$ cat src/rtl/freq_ratio_monitor.sv
// Measures period and high time of a divided clock in system-clock cycles and
// derives divide ratio, power-of-two exponent, 50% duty flag, lock and loss-of-signal.
module freq_ratio_monitor #(
    parameter int CNT_W    = 16,
    parameter int LOCK_CNT = 4
) (
    input  logic             clk,
    input  logic             rst,
    input  logic             en,
    input  logic             sig_in,
    output logic [CNT_W-1:0] period,
    output logic [CNT_W-1:0] high_time,
    output logic             meas_valid,
    output logic             locked,
    output logic             no_signal,
    output logic             is_pow2,
    output logic [4:0]       div_exp,
    output logic             duty_50
);

    localparam int MW = (LOCK_CNT > 2) ? $clog2(LOCK_CNT) : 1;
    localparam logic [CNT_W-1:0] CNT_MAX   = '1;
    localparam logic [MW-1:0]    MATCH_MAX = MW'(LOCK_CNT - 1);

    typedef enum logic [1:0] {ST_IDLE, ST_MEASURE, ST_LOCKED} state_t;

    state_t           state_q, state_d;
    logic             s1_q, s2_q, s3_q, s1_d, s2_d, s3_d;
    logic [CNT_W-1:0] cnt_q, cnt_d, hcnt_q, hcnt_d;
    logic [CNT_W-1:0] period_q, period_d, high_time_q, high_time_d;
    logic [MW-1:0]    match_q, match_d;
    logic             have_prev_q, have_prev_d;
    logic             meas_valid_q, meas_valid_d, locked_q, locked_d;
    logic             no_signal_q, no_signal_d, is_pow2_q, is_pow2_d, duty_50_q, duty_50_d;
    logic [4:0]       div_exp_q, div_exp_d;
    logic             rise;
    logic [CNT_W-1:0] high_meas;

    function automatic logic [CNT_W-1:0] sat_inc(input logic [CNT_W-1:0] v);
        return (v == CNT_MAX) ? v : v + 1'b1;
    endfunction

    function automatic logic [4:0] onehot_log2(input logic [CNT_W-1:0] v);
        logic [4:0] e;
        e = '0;
        for (int i = 0; i < CNT_W; i++)
            if (v[i]) e = 5'(i);
        return e;
    endfunction

    always_comb begin
        s1_d         = sig_in;
        s2_d         = s1_q;
        s3_d         = s2_q;
        rise         = s2_q & ~s3_q;
        high_meas    = s3_q ? sat_inc(hcnt_q) : hcnt_q;
        state_d      = state_q;
        period_d     = period_q;
        high_time_d  = high_time_q;
        match_d      = match_q;
        have_prev_d  = have_prev_q;
        meas_valid_d = 1'b0;
        locked_d     = locked_q;
        no_signal_d  = no_signal_q;
        is_pow2_d    = is_pow2_q;
        div_exp_d    = div_exp_q;
        duty_50_d    = duty_50_q;

        if (rise) begin
            cnt_d  = CNT_W'(1);
            hcnt_d = '0;
        end else begin
            cnt_d  = sat_inc(cnt_q);
            hcnt_d = high_meas;
        end

        case (state_q)
            ST_IDLE: begin
                if (rise) begin
                    state_d     = ST_MEASURE;
                    no_signal_d = 1'b0;
                    have_prev_d = 1'b0;
                    match_d     = '0;
                end
            end
            ST_MEASURE, ST_LOCKED: begin
                if (rise) begin
                    // A rise coinciding with saturation still counts as a measurement.
                    period_d     = cnt_q;
                    high_time_d  = high_meas;
                    meas_valid_d = 1'b1;
                    is_pow2_d    = $onehot(cnt_q);
                    div_exp_d    = $onehot(cnt_q) ? onehot_log2(cnt_q) : 5'd0;
                    duty_50_d    = ({high_meas, 1'b0} == {1'b0, cnt_q});
                    if (have_prev_q && (cnt_q == period_q))
                        match_d = (match_q == MATCH_MAX) ? match_q : match_q + 1'b1;
                    else
                        match_d = '0;
                    have_prev_d = 1'b1;
                    locked_d    = (match_d == MATCH_MAX);
                    state_d     = locked_d ? ST_LOCKED : ST_MEASURE;
                end else if (cnt_q == CNT_MAX) begin
                    no_signal_d = 1'b1;
                    locked_d    = 1'b0;
                    match_d     = '0;
                    have_prev_d = 1'b0;
                    state_d     = ST_IDLE;
                end
            end
            default: state_d = ST_IDLE;
        endcase

        // Disable clears everything except the synchronizer, which keeps tracking sig_in.
        if (!en) begin
            state_d      = ST_IDLE;
            cnt_d        = '0;
            hcnt_d       = '0;
            period_d     = '0;
            high_time_d  = '0;
            match_d      = '0;
            have_prev_d  = 1'b0;
            meas_valid_d = 1'b0;
            locked_d     = 1'b0;
            no_signal_d  = 1'b0;
            is_pow2_d    = 1'b0;
            div_exp_d    = '0;
            duty_50_d    = 1'b0;
        end
    end

    always_ff @(posedge clk) begin
        if (!rst) begin
            state_q      <= ST_IDLE;
            s1_q         <= 1'b0;
            s2_q         <= 1'b0;
            s3_q         <= 1'b0;
            cnt_q        <= '0;
            hcnt_q       <= '0;
            period_q     <= '0;
            high_time_q  <= '0;
            match_q      <= '0;
            have_prev_q  <= 1'b0;
            meas_valid_q <= 1'b0;
            locked_q     <= 1'b0;
            no_signal_q  <= 1'b0;
            is_pow2_q    <= 1'b0;
            div_exp_q    <= '0;
            duty_50_q    <= 1'b0;
        end else begin
            state_q      <= state_d;
            s1_q         <= s1_d;
            s2_q         <= s2_d;
            s3_q         <= s3_d;
            cnt_q        <= cnt_d;
            hcnt_q       <= hcnt_d;
            period_q     <= period_d;
            high_time_q  <= high_time_d;
            match_q      <= match_d;
            have_prev_q  <= have_prev_d;
            meas_valid_q <= meas_valid_d;
            locked_q     <= locked_d;
            no_signal_q  <= no_signal_d;
            is_pow2_q    <= is_pow2_d;
            div_exp_q    <= div_exp_d;
            duty_50_q    <= duty_50_d;
        end
    end

    assign period     = period_q;
    assign high_time  = high_time_q;
    assign meas_valid = meas_valid_q;
    assign locked     = locked_q;
    assign no_signal  = no_signal_q;
    assign is_pow2    = is_pow2_q;
    assign div_exp    = div_exp_q;
    assign duty_50    = duty_50_q;

endmodule

$ cat config.mk
export PLATFORM = asap7
export DESIGN_NAME = freq_ratio_monitor
export DESIGN_NICKNAME = d
export VERILOG_FILES = /design/src/rtl/freq_ratio_monitor.sv
export SDC_FILE = /design/constraint.sdc
export NUM_CORES = 1
export LEC_CHECK = 0
export BUFFER_PORTS_ARGS = -buffer_cell BUFx2_ASAP7_75t_R
export CAP_MARGIN = 20
export CORE_UTILIZATION = 54
export CORNER = BC
export DETAILED_ROUTE_END_ITERATION = 6
export GPL_TIMING_DRIVEN = 0
export HOLD_SLACK_MARGIN = 6.0
export PLACE_DENSITY = 0.78
export SLEW_MARGIN = 20
export SYNTH_ARGS = -nofsm -noshare
export SYNTH_HDL_FRONTEND = slang
export SYNTH_SLANG_ARGS = --single-unit
$ cat constraint.sdc
# times in ps, capacitances in fF
create_clock -name clk -period 275 [get_ports clk]
set_input_delay 55 -clock clk [delete_from_list [all_inputs] [get_ports clk]]
set_output_delay 55 -clock clk [all_outputs]
set_load 1 [all_outputs]
==> After elaboration in Yosys (flattened, before gate mapping) <==
Index checks and enable logic that the tools add are counted.
{ "totals": {"regBits": 82, "latch_bits": 0, "ram_bits": 0, "rom_bits": 0, "in_bits": 4, "elab_cells": 107, "mem_count": 0} }
{ "op_classes": {"addsub": 18, "multipliers": 0, "n_div": 0, "n_lt_le_gt_ge": 0, "eq_ne": 14, "n_shift": 0, "muxes": 41, "bitwise": 4, "n_reduce_logical": 13} }
{ "op_table": {"columns": ["cell", "count"], "rows": [
  ["5-bit two-way mux", 14],
  ["16-bit by 1-bit adder with 16-bit output, second input constant", 2],
  ["16-bit equality test, second input constant", 2],
  ["16-bit two-way mux", 2],
  ["2-bit two-way mux", 11],
  ["17-bit by 16-bit equality test with 1-bit output", 1],
  ["1-bit by 1-bit adder with 2-bit output", 8],
  ["16-bit equality test", 1],
  ["2-bit by 2-bit adder with 3-bit output", 4],
  ["1-bit two-way mux", 10],
  ["3-bit by 3-bit adder with 4-bit output", 2],
  ["2-bit inequality test, second input constant", 4],
  ["2-bit one-hot mux with 2 select lines", 2],
  ["2-bit AND reduction", 4],
  ["2-bit equality test, second input constant", 3],
  ["3-bit AND reduction", 2],
  ["4-bit by 4-bit adder with 5-bit output", 1],
  ["5-bit by 1-bit equality test with 1-bit output, second input constant", 1],
  ["1-bit one-hot mux with 2 select lines", 2],
  ["4-bit AND reduction", 1],
  ["2-bit nonzero test", 2],
  ["3-bit inequality test, second input constant", 1],
  ["1-bit inverter", 3],
  ["3-bit OR reduction", 1],
  ["other kinds (6)", 6]
]} }

==> Logic depth before layout (Yosys ltp) <==
Gate-level depths: netlist (run 1).
{ "logic_depth": {"ltp_word": 16, "mapped_depth": 11, "mapped_depth_nobuf": 10} }

==> Worst setup path after synthesis (run 1) <==
OpenSTA, ideal clock, no wires.
{ "synth_timing": {"kind": "register -> register", "start": "register cnt_q[15]", "end": "register div_exp_q[1], in the netlist div_exp[1]", "arrival_time_ps": 296.4, "required_time_ps": 259.7, "path_slack_ps": -36.7, "path_stages_with_launch": 12, "n_path_buf": 1, "cell_sequence": "DFFHQNx1 -> BUFx2 -> INVx1 -> FAx1 -> XNOR2x2 -> XNOR2x2 -> XNOR2x2 -> XNOR2x2 -> AND4x1 -> OR3x1 -> AND5x1 -> AO22x1"} }
{ "synth_between": {"elab_chain_cells": 6} }
{ "synth_lines": {"columns": ["element", "line_no", "source"], "rows": [
  ["from (decl)", "29", "logic [CNT_W-1:0] cnt_q, cnt_d, hcnt_q, hcnt_d;"],
  ["from (signal assigned)", "154", "cnt_q <= cnt_d;"],
  ["1-bit by 1-bit adder with 2-bit output (implied by the code)", "93", "div_exp_d = $onehot(cnt_q) ? onehot_log2(cnt_q) : 5'd0;"],
  ["2-bit by 2-bit adder with 3-bit output (implied by the code)", "93", null],
  ["3-bit by 3-bit adder with 4-bit output (implied by the code)", "93", null],
  ["4-bit by 4-bit adder with 5-bit output (implied by the code)", "93", null],
  ["5-bit by 1-bit equality test with 1-bit output", "93", null],
  ["5-bit two-way mux *", "93", null],
  ["to (signal assigned)", "164", "div_exp_q <= div_exp_d;"],
  ["to (decl)", "35", "logic [4:0] div_exp_q, div_exp_d;"]
]} }
Mark *: on every way between the ends. The rest lies on a longest branch, timed or not.
A chain may end at the register's enable or synchronous reset.

==> Worst setup path in the final report (run 1) <==
Same ends and word-level chain as after synthesis.

==> results.json, run 1 <==
{
  "syn_area_um2": 64.5,
  "grt_pass1_vias": 4238,
  "rsz0062_at_grt": "true",
  "fin_crit_sh_pct": 107,
  "overflow": 0,
  "arrival_ps": 334,
  "hold_start": "sig_in",
  "seq_area_um2": 23.7,
  "drt_wl_total_mm": 1.34,
  "diodes": 0,
  "io_pins": 46,
  "hold_class": "primary input to flip-flop",
  "port_buffers": 44,
  "synth-seq-area-share_pct": 36.6,
  "core_um2": 117,
  "cts_buffers": 9,
  "root_buffer": "BUFx4",
  "maxSlewHeadroom_pct": 84.6,
  "drt_iter0_drc": 103,
  "multiInputGateArea_um2": 35.1,
  "crit_path_start_kind": "flip-flop",
  "vias_per_cell": 7.02,
  "startpoint": "cnt_q[15]",
  "synth_common_cells": "DFFHQNx1 (81), INVx1 (74), OA211x2 (41)",
  "synth_flop_cell": "DFFHQNx1",
  "post-route-util_pct": 62.9,
  "setup_violations": 5,
  "fmax_ghz": 3.40,
  "drtAntennaViolNets": 0,
  "instances_no_fill": 663,
  "combPwrFrac_pct": 4.7,
  "min_period_ps": 294,
  "power_density_nw_per_um2": 10500,
  "worstSetupPathType": "flip-flop to flip-flop",
  "power_w": 0.000775,
  "grt_start_max_net_pins": 13,
  "fillers": 586,
  "hold_buffers": 0,
  "fin_ws_ps": -18.9,
  "clk_latency_ps": 48,
  "reg2reg_slack_ps": -19,
  "synth.largest_area_cell": "DFFHQNx1",
  "drc_errors": 0,
  "final_area_um2": 73.8,
  "place_congestion": 0.595,
  "cp_data_required_time_ps": 315,
  "die_y_um": 12.9,
  "drive_gt1_share_pct": 46.5,
  "syn-num-nets": 515,
  "maxCapViolations": 0,
  "initial_core_util_pct": 55.0,
  "switching_share_pct": 22.5,
  "area_growth_pct": 14.3,
  "leakage_nw": 55.2,
  "cts_tree": "done",
  "power.switching_w": 0.000175,
  "ir_drop_mv": 5.51,
  "die-area_um2": 167,
  "placed_area_um2": 70.2,
  "status": "complete, but fails checks",
  "synth_most_common_cell": "DFFHQNx1",
  "clk_pin_slew_worst_paths_ps": 19,
  "whs_endpoint": "s1_q",
  "hold_viol": 0,
  "yosys-top-cells-area": "DFFHQNx1 (37%), OA211x2 (7.4%), XNOR2x2 (5.7%), INVx1 (5.0%), AND2x2 (3.8%)",
  "dr.pass1.iters": 4,
  "dpl.hpwl_mm": 1.00,
  "intPower_w": 0.000600,
  "path_max_fanout": 5,
  "fp.dieW_um": 12.9,
  "synth_top_area_share_pct": 36.6,
  "hold_slack_ps": 17.9,
  "seqPwrFrac_pct": 57.5,
  "htreeDepth": 3,
  "r2r_cells": 11,
  "wire_per_inst_um": 2.02,
  "r2r-end": "div_exp[1]",
  "synth_area_per_cell_um2": 0.127,
  "fin_worst_skew_ps": 3.27,
  "vias": 4654,
  "grt_first_pass_wirelength_mm": 2.11,
  "r2r-start": "cnt_q[15]",
  "grtUsageTotal_pct": 10.1,
  "syn_inst": 508,
  "drv_slew": 0,
  "ys_ff_latch": 81,
  "clkSinkCount": 81,
  "rows": 40,
  "placedCellCount": 632,
  "worstMarginPinSlew_ps": 49.3,
  "clock_power_share_pct": 37.8,
  "synth.distinct_cells": 39,
  "critPathCaptureType": "flip-flop",
  "clk_path_buf_depth": 2,
  "yosys_warnings": 1,
  "nets": 586,
  "violations": "setup timing",
  "synth-async-reset-ratio_pct": 0,
  "whs_path_depth": 2
}
## power by group through the flow
stage	clock network (W)	registers [W]	logic (W)
global placement	0	0.000462	0.0000351
CTS	0.000294	0.000446	0.0000363
global route	0.000308	0.000445	0.0000383
detailed placement	0	0.000462	0.0000352
finish	0.000293	0.000445	0.0000368
floorplan	0	0.000462	0.0000293
## cell families (layout without fill, tap and decap cells)
family | after synthesis | after routing | share of synthesized area [%]
simple gates | 169 | 169 | 24.6
buf+inv | 108 | 183 | 9.31
fa+ha+maj | 5 | 5 | 1.36
compound gates | 107 | 107 | 18.9
xor+xnor | 37 | 37 | 9.22
other cells | 1 | 1 | 0.0678
flops | 81 | 81 | 36.6
## flip-flops by register name, indices dropped and copies added (netlist names)
signal	cells
match_q	2
hcnt_q	16
duty_50	1
high_time	16
meas_valid	1
div_exp	4
is_pow2	1
have_prev_q	1
s3_q	1
locked	1
state_q	2
period	16
cnt_q	16
s1_q	1
no_signal	1
s2_q	1
## routing by layer
| metal | GRT usage (%) | wire length (um) | vias up |
|---|---|---|---|
| M6 | 0 | 0 | 0 |
| M2 | 23.1 | 517 | 2515 |
| M1 | - | - | 1831 |
| M3 | 19.5 | 642 | 262 |
| M5 | 3.28 | 38 | 0 |
| M7 | 0 | 0 | - |
| M4 | 3.58 | 142 | 46 |
## layout make-up
cell class / count / share of cell area [%]
inverters: 75 / 4.64
plain buffers: 33 / 3.97
tie cells: 1 / 0.0593
well taps: 80 / 3.16
clock inverters: 1 / 0.0988
clock buffers: 14 / 2.19
flip-flops and latches: 81 / 32.1
multi-input cells: 318 / 47.5
repair buffers: 60 / 6.28
## cells in the final DEF (no fill, tap or decap), types with 2 or more instances in the layout
cell	instances
NOR2x1	18
OR4x2	2
BUFx4	9
AOI21x1	5
BUFx3	16
OR3x2	4
XNOR2x2	23
XOR2x2	13
OR4x1	15
AOI211x1	3
BUFx4f	5
OR2x2	26
DFFHQNx2	4
AO221x1	4
AND5x2	2
OR5x1	4
AO21x1	22
AO22x1	7
BUFx2	69
OAI21x1	12
AND3x1	12
INVx1	72
NAND2x2	2
INVx3	2
OR3x1	17
AND2x2	28
NAND2x1	28
AND4x1	8
OA21x2	10
INVx5	2
DFFHQNx1	77
BUFx6f	7
FAx1	3
OA211x2	41
MAJx2	2
## stage by stage
| step | TNS, ps | worst slack, ps |
|---|---|---|
| 2_1_floorplan | -117 | -25.4 |
| 3_3_place_gp | -194 | -38.8 |
| 3_5_place_dp | -206 | -40.7 |
| 4_1_cts | -83.8 | -17.9 |
| 5_1_grt | -121 | -25.1 |
| 6_report | -88.7 | -18.9 |
## critical path, cell delays in order, from the launching register on
cell,delay (ps)
DFFHQNx1,39
BUFx6f,16
INVx5,5
FAx1,40
XNOR2x2,32
XNOR2x2,23
XNOR2x2,25
XNOR2x2,23
AND4x1,23
OR3x1,14
AND5x2,26
AO22x1,17
## worst max-delay path by stage
stage	to	slack, ps	depth (start not counted)
floorplan	div_exp[1]	-25	10
global placement	div_exp[1]	-39	10
detailed placement	div_exp[1]	-41	11
CTS	div_exp[1]	-18	11
global route	div_exp[1]	-25	11
finish	div_exp[1]	-19	11
## timing repair
item,in CTS,in global routing
pin swaps,9,8
setup buffers,8,8
setup endpoints to repair,8,8
resized for setup,13,4
Power figures use the tool's default switching activity.
==> inputs of run 2 (changes only) <==
PLACE_DENSITY = not set   (was 0.78)
PLACE_DENSITY_LB_ADDON = 0.1   (was not set)
==> run 2 against run 1 <==
The flow still finishes with violations (setup timing); clock skew grew 0.29 ps; combinational power up 4%; die area is the same; via count barely moved; cell count grew 2.0%; power grew 0.37%; wire length rose by 4.9%; first-iteration DRC count is 0.97% higher.
==> results.json, run 2 (synthesized netlist as in run 1, its figures left out) <==
{
  "hold_class": "primary input to flip-flop",
  "drive_gt1_share_pct": 47.8,
  "wl_m3_um": 675,
  "r2r-start": "cnt_q[15]",
  "dpl.hpwl_mm": 1.03,
  "fin_crit_sh_pct": 107,
  "drt_iter0_drc": 104,
  "status": "complete, but fails checks",
  "io_pins": 46,
  "clk_pin_slew_worst_paths_ps": 20,
  "rsz0062_at_grt": "true",
  "drv_slew": 0,
  "maxSlewHeadroom_pct": 85.9,
  "drt_wl_total_mm": 1.41,
  "cts_buffers": 9,
  "hold_viol": 0,
  "grt_start_max_net_pins": 13,
  "drtAntennaViolNets": 0,
  "setup_violations": 5,
  "power_density_nw_per_um2": 10400,
  "crit_path_start_kind": "flip-flop",
  "post-route-util_pct": 63.8,
  "leakage_nw": 56.6,
  "worstMarginPinSlew_ps": 45.0,
  "startpoint": "cnt_q[15]",
  "instances_no_fill": 676,
  "violations": "setup timing",
  "grt_pass1_vias": 4348,
  "layout_common_cells": "DFFHQNx1 (76), INVx1 (72), BUFx2 (72)",
  "cp_data_required_time_ps": 316,
  "vias_per_cell": 6.89,
  "diodes": 0,
  "route.m4.wl_um": 130,
  "dr.pass1.iters": 4,
  "hold_buffers": 0,
  "fmax_ghz": 3.39,
  "placed_area_um2": 70.2,
  "arrival_ps": 335,
  "ir_drop_mv": 6.32,
  "rows": 40,
  "fin_ws_ps": -19.7,
  "fin_worst_skew_ps": 3.56,
  "wire_per_inst_um": 2.08,
  "die-area_um2": 167,
  "fp.dieW_um": 12.9,
  "overflow": 0,
  "wl_m2_um": 561,
  "area_growth_pct": 15.9,
  "power_w": 0.000778,
  "grt_first_pass_wirelength_mm": 2.17,
  "critPathCaptureType": "flip-flop",
  "worstSetupPathType": "flip-flop to flip-flop",
  "reg2reg_slack_ps": -20,
  "layout_commonest_cell": "DFFHQNx1",
  "port_buffers": 44,
  "clkSinkCount": 81,
  "place_congestion": 0.561,
  "r2r_cells": 11,
  "cts_tree": "done",
  "grtUsageTotal_pct": 10.5,
  "path_max_fanout": 5,
  "nets": 598,
  "clk_latency_ps": 50,
  "vias": 4657,
  "drc_errors": 0,
  "clk_path_buf_depth": 2,
  "htreeDepth": 3,
  "die_y_um": 12.9,
  "whs_endpoint": "s1_q",
  "r2r-end": "div_exp[1]",
  "placedCellCount": 632,
  "maxCapViolations": 0,
  "core_um2": 117,
  "final_area_um2": 74.8,
  "initial_core_util_pct": 55.0,
  "hold_start": "sig_in",
  "min_period_ps": 295,
  "whs_path_depth": 2,
  "root_buffer": "BUFx4"
}
[run 2: critical path: stages, from the launching register on]
cell and delay (ps):
DFFHQNx1 40, BUFx6f 16, INVx5 5, FAx1 40, XNOR2x2 32, XNOR2x2 23
XNOR2x2 25, XNOR2x2 23, AND4x1 22, OR3x1 13, AND5x2 26, AO22x1 17
[run 2: repair_timing]
item                                    CTS  global route
gates resized for setup                  12             2
gates cloned                              0             1
pin swaps                                10             5
hold endpoints to repair                  0             0
endpoints found under the setup margin    8             7
setup buffers                            11            16
[run 2: how the worst max path moves through the flow]
stage               slack [ps]  depth (start not counted)         end
global placement           -40                         10  div_exp[1]
floorplan                  -25                         10  div_exp[1]
finish                     -20                         11  div_exp[1]
detailed placement         -41                         11  div_exp[1]
global route               -26                         11  div_exp[1]
CTS                        -17                         11  div_exp[1]
[run 2: where the power goes]
group	internal (W)	switching, W
Clock	0.000140	0.000155
Sequential	0.000444	0.00000172
Combinational	0.0000183	0.0000198
Total	0.000602	0.000176
[run 2: per-stage QoR]
stage	hold WS, ps	setup WS [ps]	setup TNS, ps
final	17.1	-19.7	-93.5
after global routing	13.9	-25.8	-123
after CTS	15.9	-17.2	-80.0
after detailed placement	42.1	-40.9	-211
after global placement	41.6	-40.4	-205
after floorplan	41.0	-25.4	-117
[run 2: layout make-up]
type	instances	area (um2)
fillers	685	42.5
multi-input cells	318	35.1
flip-flops and latches	81	23.7
repair buffers	72	5.64
inverters	75	3.41
plain buffers	33	2.87
well taps	80	2.33
clock buffers	15	1.65
clock inverters	1	0.0729
tie cells	1	0.0437
[run 2: per-layer routing]
layer,global-route usage (%),part of all wire [%],up-vias
M1,-,-,1855
M4,2.38,9.2,39
M7,0,0,-
M6,0,0,0
M3,21.3,48,283
M5,3.28,2.8,0
M2,24.0,40,2480
